**src/rtl/priority_encoder_rr_if.sv**
```systemverilog
// ---------------------------------------------------------------------------
// priority_encoder_rr_if
// Purpose : Bundles the request, control and grant signals of
//           priority_encoder_rr. The clock and reset are not part of the
//           bundle; they stay plain module ports.
// Signals :
//   i_enable    - gates request capture and new selections
//   i_mode      - 0 = fixed priority (highest index wins), 1 = round-robin
//   i_in        - N request lines, sampled every clock edge
//   i_out_ready - consumer accepts o_out_idx this cycle
//   o_out_valid - o_out_idx holds a granted request
//   o_out_idx   - granted request index
//   o_pending   - latched, not-yet-granted requests
// Modports:
//   slave  - the encoder (consumes requests/control, drives the grant)
//   master - the environment (drives requests/control, observes the grant)
// ---------------------------------------------------------------------------
interface priority_encoder_rr_if #(
  parameter int N     = 8,
  parameter int IDX_W = 3
);
  logic             i_enable;
  logic             i_mode;
  logic [N-1:0]     i_in;
  logic             i_out_ready;
  logic             o_out_valid;
  logic [IDX_W-1:0] o_out_idx;
  logic [N-1:0]     o_pending;

  modport slave (
    input  i_enable,
    input  i_mode,
    input  i_in,
    input  i_out_ready,
    output o_out_valid,
    output o_out_idx,
    output o_pending
  );

  modport master (
    output i_enable,
    output i_mode,
    output i_in,
    output i_out_ready,
    input  o_out_valid,
    input  o_out_idx,
    input  o_pending
  );
endinterface

```
**src/rtl/priority_encoder_rr.sv**
```systemverilog
// ---------------------------------------------------------------------------
// priority_encoder_rr
// Purpose : Registered, parametrised priority encoder. Request lines are
//           captured into sticky pending bits; one granted index at a time
//           is presented on a valid/ready output, chosen either by fixed
//           priority (highest index) or by round-robin from a rotating
//           pointer.
// Ports   :
//   i_clk - rising-edge clock
//   i_rst - asynchronous, active-high reset
//   bus   - priority_encoder_rr_if.slave (enable, mode, requests,
//           out_ready in; out_valid, out_idx, pending out)
//
// State | meaning
// ------+--------------------------------------------------------------
// IDLE  | no grant held, out_valid=0; waits for enable and pending!=0
// HOLD  | grant held on out_idx, out_valid=1; stable until out_ready
// ---------------------------------------------------------------------------
module priority_encoder_rr #(
  parameter int N     = 8,
  parameter int IDX_W = 3
) (
  input  logic                  i_clk,
  input  logic                  i_rst,
  priority_encoder_rr_if.slave  bus
);

  typedef enum logic {
    IDLE = 1'b0,
    HOLD = 1'b1
  } state_t;

  localparam logic [IDX_W:0]   N_EXT = (IDX_W+1)'(N);
  localparam logic [IDX_W-1:0] LAST  = IDX_W'(N - 1);

  state_t           r_state;
  logic [N-1:0]     r_pending;
  logic             r_valid;
  logic [IDX_W-1:0] r_idx;
  logic [IDX_W-1:0] r_ptr;

  logic [IDX_W-1:0] w_fix_idx;
  logic [IDX_W-1:0] w_rr_idx;
  logic [IDX_W-1:0] w_sel;
  logic [IDX_W-1:0] w_ptr_next;
  logic             w_any;
  logic             w_fire;
  logic             w_load;
  logic [N-1:0]     w_load_mask;
  logic [N-1:0]     w_capture;

  // Fixed priority: later (higher) set bits overwrite earlier ones.
  always_comb begin
    w_fix_idx = '0;
    for (int i = 0; i < N; i++) begin
      if (r_pending[i]) w_fix_idx = IDX_W'(i);
    end
  end

  // Round-robin: walk offsets from farthest to nearest so the set bit
  // closest to r_ptr (ascending, wrapping at N) is the last writer.
  // The wrap is done against N, not 2^IDX_W, so out-of-range indices
  // are never formed for non-power-of-two N.
  always_comb begin : rr_search
    logic [IDX_W:0] j;
    w_rr_idx = '0;
    j        = '0;
    for (int off = N - 1; off >= 0; off--) begin
      j = {1'b0, r_ptr} + (IDX_W+1)'(off);
      if (j >= N_EXT) j = j - N_EXT;
      if (r_pending[j[IDX_W-1:0]]) w_rr_idx = j[IDX_W-1:0];
    end
  end

  assign w_sel      = bus.i_mode ? w_rr_idx : w_fix_idx;
  assign w_ptr_next = (w_sel == LAST) ? '0 : w_sel + 1'b1;
  assign w_any      = |r_pending;
  assign w_fire     = r_valid & bus.i_out_ready;

  // A new index may be loaded from IDLE, or in HOLD on the same edge the
  // current grant transfers (back-to-back, one grant per cycle).
  assign w_load      = bus.i_enable & w_any & (~r_valid | w_fire);
  assign w_load_mask = w_load ? (N'(1) << w_sel) : '0;
  assign w_capture   = bus.i_enable ? bus.i_in : '0;

  always_ff @(posedge i_clk or posedge i_rst) begin
    if (i_rst) begin
      r_state   <= IDLE;
      r_pending <= '0;
      r_valid   <= 1'b0;
      r_idx     <= '0;
      r_ptr     <= '0;
    end else begin
      // A request on the loaded bit in the same cycle is re-captured,
      // so a level held high regenerates every cycle.
      r_pending <= (r_pending & ~w_load_mask) | w_capture;

      if (w_load && bus.i_mode) r_ptr <= w_ptr_next;

      case (r_state)
        IDLE: begin
          if (w_load) begin
            r_idx   <= w_sel;
            r_valid <= 1'b1;
            r_state <= HOLD;
          end
        end
        HOLD: begin
          if (w_fire) begin
            if (w_load) begin
              r_idx <= w_sel;
            end else begin
              // out_idx deliberately keeps its last value in IDLE.
              r_valid <= 1'b0;
              r_state <= IDLE;
            end
          end
        end
        default: begin
          r_valid <= 1'b0;
          r_state <= IDLE;
        end
      endcase
    end
  end

  assign bus.o_out_valid = r_valid;
  assign bus.o_out_idx   = r_idx;
  assign bus.o_pending   = r_pending;

endmodule
```
**src/flat_wrapper.sv**
```systemverilog
// flat-port wrapper written by rule: the top's interface ports become plain ports
module priority_encoder_rr_flat 
#(
  parameter int N     = 8,
  parameter int IDX_W = 3
)
  (i_clk, i_rst, bus_i_enable, bus_i_mode, bus_i_in, bus_i_out_ready, bus_o_out_valid, bus_o_out_idx, bus_o_pending);
  priority_encoder_rr_if #(.N(N), .IDX_W(IDX_W)) bus_i ();
  input  logic i_clk;
  input  logic i_rst;
  input wire logic [$bits(bus_i.i_enable)-1:0] bus_i_enable;
  input wire logic [$bits(bus_i.i_mode)-1:0] bus_i_mode;
  input wire logic [$bits(bus_i.i_in)-1:0] bus_i_in;
  input wire logic [$bits(bus_i.i_out_ready)-1:0] bus_i_out_ready;
  output wire logic [$bits(bus_i.o_out_valid)-1:0] bus_o_out_valid;
  output wire logic [$bits(bus_i.o_out_idx)-1:0] bus_o_out_idx;
  output wire logic [$bits(bus_i.o_pending)-1:0] bus_o_pending;
  assign bus_i.i_enable = bus_i_enable;
  assign bus_i.i_mode = bus_i_mode;
  assign bus_i.i_in = bus_i_in;
  assign bus_i.i_out_ready = bus_i_out_ready;
  assign bus_o_out_valid = bus_i.o_out_valid;
  assign bus_o_out_idx = bus_i.o_out_idx;
  assign bus_o_pending = bus_i.o_pending;
  priority_encoder_rr #(.N(N), .IDX_W(IDX_W)) u_core (.i_clk(i_clk), .i_rst(i_rst), .bus(bus_i));
endmodule
```
**config.mk**
```make
export PLATFORM = asap7
export DESIGN_NAME = priority_encoder_rr_flat
export DESIGN_NICKNAME = d
export VERILOG_FILES = /design/src/rtl/priority_encoder_rr_if.sv /design/src/rtl/priority_encoder_rr.sv /design/src/flat_wrapper.sv
export SDC_FILE = /design/constraint.sdc
export NUM_CORES = 1
export LEC_CHECK = 0
export ABC_AREA = 1
export ABC_CLOCK_PERIOD_IN_PS = 285
export BUFFER_PORTS_ARGS = -buffer_cell BUFx4_ASAP7_75t_R
export CORE_MARGIN = 0.5
export CORE_UTILIZATION = 52
export CORNER = BC
export CTS_BUF_LIST = BUFx2_ASAP7_75t_R BUFx4_ASAP7_75t_R BUFx8_ASAP7_75t_R
export DETAILED_ROUTE_END_ITERATION = 8
export PLACE_DENSITY = 0.72
export RECOVER_POWER = 50
export SYNTH_ARGS = -nofsm -noshare
export SYNTH_HDL_FRONTEND = slang
export SYNTH_SLANG_ARGS = --single-unit
```
**constraint.sdc**
```tcl
# times in ps, capacitances in fF
create_clock -name i_clk -period 285 [get_ports i_clk]
set_input_delay 57 -clock i_clk [delete_from_list [all_inputs] [get_ports i_clk]]
set_output_delay 57 -clock i_clk [all_outputs]
set_load 5 [all_outputs]
```
==> results.ini, run 1 <==
[setup_path]
r2r-end=u_core.r_ptr[1]
cp_num_buf_inv=4
r2r_slack_ps=0.9
endpoint_kind=flip-flop
critPathLaunchType=flip-flop
crit_path_start=u_core.r_ptr[0]
worst-path-stages=16
arrival_ps=306
cp.required_ps=306
path_class=flip-flop to flip-flop
critPathMaxStageDelay_ps=49
r2r_start=u_core.r_ptr[0]
critPathTopFamily=simple AND/OR/NAND/NOR gates
critPathCapture=u_core.r_ptr[1]
cp_max_fo=6
crit_path_cell_trace=BUFx6f > BUFx6f > NAND2x2 > NAND2x1 > NAND2x1 > INVx2 > OA21x2 > NOR2x2 > AND2x4 > OAI21x1 > NAND2x1 > INVx2 > AOI21x1 > NAND2x2 > NAND2x1 > AO21x2
critPathSlowestCell=DFFASRHQNx1
critPathMostFrequentCell=NAND2x1
r2r_cells=16

[grt]
grt.m4_usage_pct=1.602
m2_usage_pct=26.73
grt.total_usage_pct=10.94
grt.overflow.total=0
busiest_layer=M2
grt_pass1_vias=2420
grt_first_pass_wirelength_mm=1.096
grtUsagem3_pct=22.58
grt_start_max_net_pins=17

[cells_and_area]
utilization_pct=72.82
fillers=293
fin_nets=397
areaGrowthSynthToFinish_pct=33.88
antenna_cells=0
drive_above_1_share_pct=41.25

[timing]
fin_skew_ps=3.782
rsz0062_at_grt=true
maxSlewHeadroom_pct=67.47
timing.fmax_mhz=3519
setup_violations=0
hold_violations=0
holdWs_ps=37.06
tns_ps=0
layout_min_cycle_time_ps=284.1
maxSlewViolCount=0
fin_crit_sh_pct=99.70
setup_slack_ps=0.8593
tightest_slew_ps=104.1

[floorplan]
rows=28
core_area_um2=58.79
die_h_um=8.841
ios=25
initial_utilization_pct=54.39
fp.dieW_um=8.841
die_area_um2=78.16

[routing]
viasPerCell=5.984
antenna_left=0
vias=2627
routed_wl_um=656
drc=0
wl_per_cell_um=1.494
drtIter0Drc=50
first_pass_iters=2

[clock_network]
cts.sinks=16
clkLatencyLatePin_ps=34
cts_max_level=1
clkSlewWorstSetupHoldPaths_ps=24
cts_hold_buf=0
cts_made_buffers=3
clockBufferDepth=2
cts-root-buf=BUFx2
tritoncts=built

[logic_synthesis]
synth_area_leaders=DFFASRHQNx1, OAI21x1, AOI21x1
synth_cells=276
ys.warnings.count=1
yosysUniqueCellTypes=29
synthTopCellsByCount=OAI21x1, INVx1, NOR2x1
syn_area_um2=31.97
avgSynthCellArea_um2=0.1158
ys_seq_area_share_pct=18.97
async_reset_ff_share_pct=100.0
synth_top_area_share_pct=18.97
yosys.area.top_type=DFFASRHQNx1
yosysMostFrequentCell=OAI21x1
synthFlopType=DFFASRHQNx1
synth_seq_cells=16

[placed_design]
port_buffers=24
pre_cts_ws_ps=-10.50
gp_congestion=0.5565
dpl.hpwl_um=569.1

[status]
outcome=finished, final reports clean

[job]
maxCapViolations=0

[min_path]
hold_path_class=primary input to flip-flop

-- kinds of logic after synthesis --
family,Yosys count,share of synthesized area [%]
compound gates,108,37.35
other cells,1,0.1368
buf+inv,62,12.49
flops,16,18.97
xor+xnor,5,2.645
simple gates,84,28.41
-- registers in the layout, summed over array words and instances, names as in the netlist --
| name | flops |
|---|---|
| u_core.bus.o_out_idx | 3 |
| u_core.bus.o_out_valid | 1 |
| u_core.bus.o_pending | 8 |
| u_core.r_ptr | 3 |
| u_core.r_state | 1 |
-- metrics by stage --
step,std cells,instance area [um2]
after CTS,426,41.36
final,439,42.81
after detailed placement,415,40.17
after floorplan,291,32.63
after global routing,439,42.81
after global placement,415,40.17
-- cell usage in the layout, fill, tap and decap left out, drive strengths merged --
master,n
OAI21,47
OA211,1
OR4,1
BUF,100
OAI22,1
XNOR2,1
TIEHI,16
NAND2,27
DFFASRHQN,16
NOR2,47
INV,54
AND2,3
AND4,2
NOR3,2
AO21,19
NAND3,2
AO22,1
AOI21,28
XOR2,4
OA21,11
-- timing repair --
action,CTS,global route
resized for setup,5,9
endpoints found under the setup margin,8,10
cloned,0,1
setup buffers,7,12
pin swaps,3,22
-- layout make-up --
class	count	area, um2	share of cell area, %
multi-input combinational	197	22.05	51.50
timing repair buffer	96	9.317	21.76
sequential	16	6.065	14.17
inverter	54	2.654	6.199
tap	56	1.633	3.815
tie	16	0.6998	1.635
clock buffer	4	0.3937	0.9196
-- worst min path at each step --
stage	from	to	slack (ps)	cells after the start
floorplan	u_core.r_state	u_core.bus.o_out_valid	44	1
global placement	u_core.r_state	u_core.bus.o_out_valid	46	1
detailed placement	u_core.r_state	u_core.bus.o_out_valid	46	1
CTS	bus_i_in[7]	u_core.bus.o_pending[7]	38	3
global route	bus_i_in[2]	u_core.bus.o_pending[2]	37	3
finish	bus_i_in[2]	u_core.bus.o_pending[2]	37	3
-- tightest hold or removal path, delay by kind of cell --
family | cells | cell delay (ps)
buffers and inverters | 2 | 22
AOI/OAI and AO/OA | 1 | 7
-- layer usage --
metal  vias to the layer above  wire length (um)
M4                          13                50
M5                           0                 7
M1                        1079                 -
M6                           0                 0
M3                         120               348
M2                        1415               250
M7                           -                 0
Power of run 1 is not shown: default switching activity piles up to over one toggle a cycle in this logic, so the estimate is an artifact.
==> run 2: changes to the inputs <==
--- a/config.mk
+++ b/config.mk
@@ -9,12 +9,13 @@
 export ABC_CLOCK_PERIOD_IN_PS = 285
 export BUFFER_PORTS_ARGS = -buffer_cell BUFx4_ASAP7_75t_R
 export CORE_MARGIN = 0.5
-export CORE_UTILIZATION = 52
+export CORE_UTILIZATION = 51
 export CORNER = BC
 export CTS_BUF_LIST = BUFx2_ASAP7_75t_R BUFx4_ASAP7_75t_R BUFx8_ASAP7_75t_R
 export DETAILED_ROUTE_END_ITERATION = 8
-export PLACE_DENSITY = 0.72
+export PLACE_DENSITY = 0.71
 export RECOVER_POWER = 50
+export SKIP_LAST_GASP = 1
 export SYNTH_ARGS = -nofsm -noshare
 export SYNTH_HDL_FRONTEND = slang
 export SYNTH_SLANG_ARGS = --single-unit
==> results.ini, run 2 (same netlist as run 1, synthesis figures left out) <==
[routing]
viasPerCell=6.000  ; was 5.984
vias=2562  ; was 2,627
drc=0  ; unchanged
first_pass_iters=3  ; was 2
wl_per_cell_um=1.504  ; was 1.494 um
drtIter0Drc=24  ; was 50
antenna_left=0  ; unchanged
routed_wl_um=642  ; was 656 um

[timing]
tightest_slew_ps=98.94  ; was 104.1 ps
setup_violations=2  ; was 0
timing.fmax_mhz=3493  ; was 3519 MHz
setup_slack_ps=-1.282  ; was 0.8593 ps
rsz0062_at_grt=true  ; unchanged
tns_ps=-1.956  ; was 0 ps
hold_violations=0  ; unchanged
fin_skew_ps=2.366  ; was 3.782 ps
layout_min_cycle_time_ps=286.3  ; was 284.1 ps
maxSlewHeadroom_pct=69.08  ; was 67.47%
maxSlewViolCount=0  ; unchanged
fin_crit_sh_pct=100.4  ; was 99.70%

[grt]
grt_pass1_vias=2343  ; was 2,420
grtUsagem3_pct=24.36  ; was 22.58%
grt_first_pass_wirelength_mm=1.075  ; was 1.096 mm
grt.total_usage_pct=10.76  ; was 10.94%
busiest_layer=M3  ; was M2
grt_start_max_net_pins=17  ; unchanged
m2_usage_pct=23.89  ; was 26.73%
grt.overflow.total=0  ; unchanged
grt.m4_usage_pct=0.8421  ; was 1.602%

[placed_design]
pre_cts_ws_ps=-3.141  ; was -10.50 ps
dpl.hpwl_um=559.2  ; was 569.1 um
gp_congestion=0.5771  ; was 0.5565
dp.cells=406  ; was 415
port_buffers=24  ; unchanged

[clock_network]
tritoncts=built  ; unchanged
cts_hold_buf=0  ; unchanged
clkSlewWorstSetupHoldPaths_ps=20  ; was 24 ps
cts-root-buf=BUFx2  ; unchanged
cts_made_buffers=3  ; unchanged
clkLatencyLatePin_ps=32  ; was 34 ps
cts_max_level=1  ; unchanged
clockBufferDepth=2  ; unchanged
cts.sinks=16  ; unchanged

[cells_and_area]
drive_above_1_share_pct=38.21  ; was 41.25%
layout.cells.non_filler=427  ; was 439
utilization_pct=67.71  ; was 72.82%
fin_nets=384  ; was 397
areaGrowthSynthToFinish_pct=29.82  ; was 33.88%
fillers=345  ; was 293
antenna_cells=0  ; unchanged
largest_reg_flops=8  ; unchanged
layout.cells.most_common_list=BUFx3, OAI21x1, INVx1  ; unchanged
layout_commonest_cell=BUFx3  ; unchanged

[setup_path]
cp_max_fo=6  ; unchanged
arrival_ps=306  ; about the same
r2r_slack_ps=-1  ; was 0.9 ps
path_class=flip-flop to flip-flop  ; unchanged
endpoint_kind=flip-flop  ; unchanged
critPathLaunchType=flip-flop  ; unchanged
cp.required_ps=304  ; was 306 ps
r2r_cells=16  ; unchanged

[floorplan]
ios=25  ; unchanged
initial_utilization_pct=52.15  ; was 54.39%
die_area_um2=79.51  ; was 78.16 um2
die_h_um=8.917  ; was 8.841 um
rows=29  ; was 28
core_area_um2=61.31  ; was 58.79 um2
fp.dieW_um=8.917  ; was 8.841 um

[status]
violations=negative setup slack
outcome=finished with violations  ; was finished, final reports clean

[min_path]
hold_path_class=primary input to flip-flop  ; unchanged
hold_depth=3  ; unchanged

[job]
maxCapViolations=0  ; unchanged

==> run 2: cell count changes in the layout (fill, tap and decap cells not counted), sizes merged <==
cell  before  now
BUF      100   86
==> run 2: repair_timing <==
item	CTS	global route
pin swaps	4	14
setup buffers	9	8
setup endpoints to repair	1	9
gates cloned	1	0
resized for setup	1	8
==> run 2: area by class of cell <==
class | instances | area, um2 | share of cell area [%]
clock buffers | 3 | 0.2187 | 0.5269
flip-flops and latches | 16 | 6.065 | 14.61
multi-input cells | 197 | 22.05 | 53.11
repair buffers | 83 | 8.223 | 19.81
well taps | 58 | 1.691 | 4.074
inverters | 54 | 2.566 | 6.182
tie cells | 16 | 0.6998 | 1.686
==> run 2: critical path, cell delays in order, from the launching register on <==
cell and delay (ps):
DFFASRHQNx1 48, BUFx3 24, NOR2x1 14, INVx1 13, NAND2x1 8, NAND2x1 15, INVx2 8, OA21x2 21
NOR2x2 12, AND2x4 15, OAI21x1 9, NAND2x1 14, INVx2 7, AOI21x1 24, NAND2x2 13, NAND2x1 10
AO21x2 15
==> run 2: final timing paths <==
path | end | start
hold reg to reg | u_core.bus.o_out_valid | u_core.r_state
setup reg to reg | u_core.r_ptr[1] | u_core.r_ptr[0]
min in group asynchronous | u_core.r_state | i_rst
max in group asynchronous | u_core.bus.o_pending[0] | i_rst
hold / removal | u_core.bus.o_pending[3] | bus_i_in[3]
setup / recovery | u_core.r_ptr[1] | u_core.r_ptr[0]
==> run 2: routing by layer <==
| metal | wire length [um] | part of all wire [%] | up-vias |
|---|---|---|---|
| M1 | - | - | 1053 |
| M2 | 241 | 38 | 1386 |
| M3 | 352 | 55 | 109 |
| M4 | 35 | 5.5 | 14 |
| M5 | 11 | 1.7 | 0 |
| M6 | 0 | 0 | 0 |
| M7 | 0 | 0 | - |
==> run 2: per-stage QoR <==
step           instance area [um2]  hold slack (ps)
3_3_place_gp                 39.21            46.70
6_report                     41.51            38.87
5_1_grt                      41.51            38.43
3_5_place_dp                 39.21            46.93
4_1_cts                      40.42            39.23
2_1_floorplan                32.63            43.86
Power of run 2 is left out for the same reason.
==> run 3: changes to the inputs <==
--- a/config.mk
+++ b/config.mk
@@ -6,7 +6,7 @@
 export NUM_CORES = 1
 export LEC_CHECK = 0
 export ABC_AREA = 1
-export ABC_CLOCK_PERIOD_IN_PS = 285
+export ABC_CLOCK_PERIOD_IN_PS = 290
 export BUFFER_PORTS_ARGS = -buffer_cell BUFx4_ASAP7_75t_R
 export CORE_MARGIN = 0.5
 export CORE_UTILIZATION = 51
==> constraint.sdc (replaced) <==
# times in ps, capacitances in fF
create_clock -name i_clk -period 290 [get_ports i_clk]
set_input_delay 58 -clock i_clk [delete_from_list [all_inputs] [get_ports i_clk]]
set_output_delay 58 -clock i_clk [all_outputs]
set_load 5 [all_outputs]
==> results.ini, run 3 (same netlist as run 1, synthesis figures left out) <==
[min_path]
whs_endpoint=u_core.bus.o_pending[3]  ; unchanged
hold_depth=3  ; unchanged
worstHoldStart=bus_i_in[3]  ; unchanged
hold_path_class=primary input to flip-flop  ; unchanged

[cells_and_area]
multi_input_area_um2=22.13  ; was 22.05 um2
areaGrowthSynthToFinish_pct=30.41  ; was 29.82%
regArea_um2=6.065  ; unchanged
fillers=315  ; was 345
layout_commonest_cell=OAI21x1  ; was BUFx3
stdcell_area_um2=41.70  ; was 41.51 um2
antenna_cells=0  ; unchanged
drive_above_1_share_pct=39.95  ; was 38.21%
layout.cells.most_common_list=OAI21x1, BUFx3, INVx1  ; was BUFx3, OAI21x1, INVx1
fin_nets=383  ; was 384
largest_reg_flops=8  ; unchanged

[timing]
fin_crit_sh_pct=98.67  ; was 100.4%
timing.fmax_mhz=3495  ; was 3493 MHz
setup_violations=0  ; was 2
fin_skew_ps=2.455  ; was 2.366 ps
rsz0062_at_grt=true  ; unchanged
maxSlewHeadroom_pct=69.63  ; was 69.08%
maxSlewViolCount=0  ; unchanged
layout_min_cycle_time_ps=286.1  ; was 286.3 ps
tightest_slew_ps=97.17  ; was 98.94 ps
hold_violations=0  ; unchanged

[status]
outcome=finished, final reports clean  ; was finished with violations

[placed_design]
dpl.hpwl_um=553.4  ; was 559.2 um
port_buffers=24  ; unchanged
dpl-instance-area_um2=38.04  ; was 39.21 um2
gp_congestion=0.5512  ; was 0.5771

[clock_network]
cts.sinks=16  ; unchanged
cts_max_level=1  ; unchanged
tritoncts=built  ; unchanged
clkSlewWorstSetupHoldPaths_ps=20  ; about the same
cts-root-buf=BUFx2  ; unchanged
clkLatencyLatePin_ps=32  ; about the same
clockBufferDepth=2  ; unchanged
cts_made_buffers=3  ; unchanged
cts_hold_buf=0  ; unchanged

[setup_path]
endpoint_kind=flip-flop  ; unchanged
critPathLaunchType=flip-flop  ; unchanged
cp.required_ps=309  ; was 304 ps
critPathMaxStageDelay_ps=50  ; was 48 ps
critPathTopFamily=compound AO/OA/AOI/OAI gates  ; was simple AND/OR/NAND/NOR gates
r2r_slack_ps=4  ; was -1 ps
crit_path_start=u_core.r_ptr[0]  ; unchanged
critPathSlowestCell=DFFASRHQNx1  ; unchanged
r2r-end=u_core.r_ptr[1]  ; unchanged
arrival_ps=305  ; was 306 ps
crit_path_cell_trace=BUFx6f > BUFx6f > NOR2x1 > INVx1 > AO21x1 > AO21x1 > INVx2 > NOR2x2 > AND2x4 > OAI21x1 > NAND2x1 > INVx2 > AOI21x1 > NAND2x2 > NAND2x1 > AO21x2  ; was BUFx3 > NOR2x1 > INVx1 > NAND2x1 > NAND2x1 > INVx2 > OA21x2 > NOR2x2 > AND2x4 > OAI21x1 > NAND2x1 > INVx2 > AOI21x1 > NAND2x2 > NAND2x1 > AO21x2
cp_max_fo=6  ; unchanged
path_class=flip-flop to flip-flop  ; unchanged
r2r_cells=16  ; unchanged
cp_num_buf_inv=5  ; was 4
r2r_start=u_core.r_ptr[0]  ; unchanged

[floorplan]
ios=25  ; unchanged
die_h_um=8.917  ; unchanged
fp.dieW_um=8.917  ; unchanged
initial_utilization_pct=52.15  ; unchanged
core_area_um2=61.31  ; unchanged
rows=29  ; unchanged
die_area_um2=79.51  ; unchanged

[grt]
grt.total_usage_pct=10.67  ; was 10.76%
grt.overflow.total=0  ; unchanged
grt_pass1_vias=2296  ; was 2,343
grt_start_max_net_pins=17  ; unchanged
grt_first_pass_wirelength_mm=1.065  ; was 1.075 mm

[routing]
antenna_left=0  ; unchanged
routed_wl_um=675  ; was 642 um
drtIter0Drc=12  ; was 24
wl_per_cell_um=1.585  ; was 1.504 um
first_pass_iters=2  ; was 3
viasPerCell=6.164  ; was 6.000
drc=0  ; unchanged
vias=2626  ; was 2,562

[job]
maxCapViolations=0  ; unchanged

==> run 3: cell types whose count changed in the layout (fill, tap and decap cells not counted), moves of 2 or more <==
| cell | before | now |
|---|---|---|
| NOR2x1 | 29 | 26 |
| BUFx3 | 48 | 45 |
| INVx1 | 43 | 39 |
| AO21x1 | 18 | 16 |
| NAND2x2 | 8 | 6 |
| NOR2x2 | 18 | 21 |
| AO21x2 | 1 | 3 |
| INVx2 | 10 | 14 |
| NAND2x1 | 19 | 21 |
==> run 3: worst max-delay path by stage <==
stage,depth (start not counted),to
after floorplan,14,u_core.bus.o_pending[0]
after global placement,14,u_core.r_ptr[1]
after detailed placement,14,u_core.r_ptr[1]
after CTS,15,u_core.r_ptr[1]
after global routing,16,u_core.r_ptr[1]
final,16,u_core.r_ptr[1]
==> run 3: layout make-up <==
| class | instances | share of cell area [%] |
|---|---|---|
| inverter | 54 | 6.399 |
| sequential | 16 | 14.55 |
| clock buffer | 3 | 0.5245 |
| timing repair buffer | 82 | 19.72 |
| tie | 16 | 1.678 |
| tap | 58 | 4.056 |
| multi-input combinational | 197 | 53.08 |
==> run 3: worst min-delay path, stage by stage <==
cell and delay, ps:
BUFx4 15, INVx1 6, OAI22x1 6
==> run 3: what timing repair did <==
| item | 4_1_cts | 5_1_grt |
|---|---|---|
| gates cloned | 0 | 1 |
| endpoints found under the setup margin | 1 | 9 |
| setup buffers | 2 | 26 |
| pin swaps | 2 | 24 |
| gates resized for setup | 1 | 18 |
==> run 3: per-stage QoR <==
stage | setup WS (ps) | hold WS (ps) | instances | setup TNS, ps | utilization [%]
after floorplan | 12.37 | 43.86 | 291 | 0 | -
after global placement | 1.702 | 46.46 | 394 | 0 | 62.05
after detailed placement | -1.103 | 45.70 | 394 | -1.103 | 62.05
after CTS | 0.2526 | 40.03 | 399 | 0 | 62.71
after global routing | -4.547 | 39.13 | 426 | -17.37 | 68.01
final | 3.860 | 40.79 | 426 | 0 | 68.01
==> run 3: per-layer routing <==
| metal | vias up | wire [um] | global-route usage, % | share of wire (%) |
|---|---|---|---|---|
| M1 | 1051 | - | - | - |
| M2 | 1441 | 246 | 24.15 | 36 |
| M3 | 123 | 382 | 24.08 | 57 |
| M4 | 11 | 37 | 0.7895 | 5.5 |
| M5 | 0 | 8 | 1.975 | 1.2 |
| M6 | 0 | 0 | 0 | 0 |
| M7 | - | 0 | 0 | 0 |
Power of run 3 is left out for the same reason.
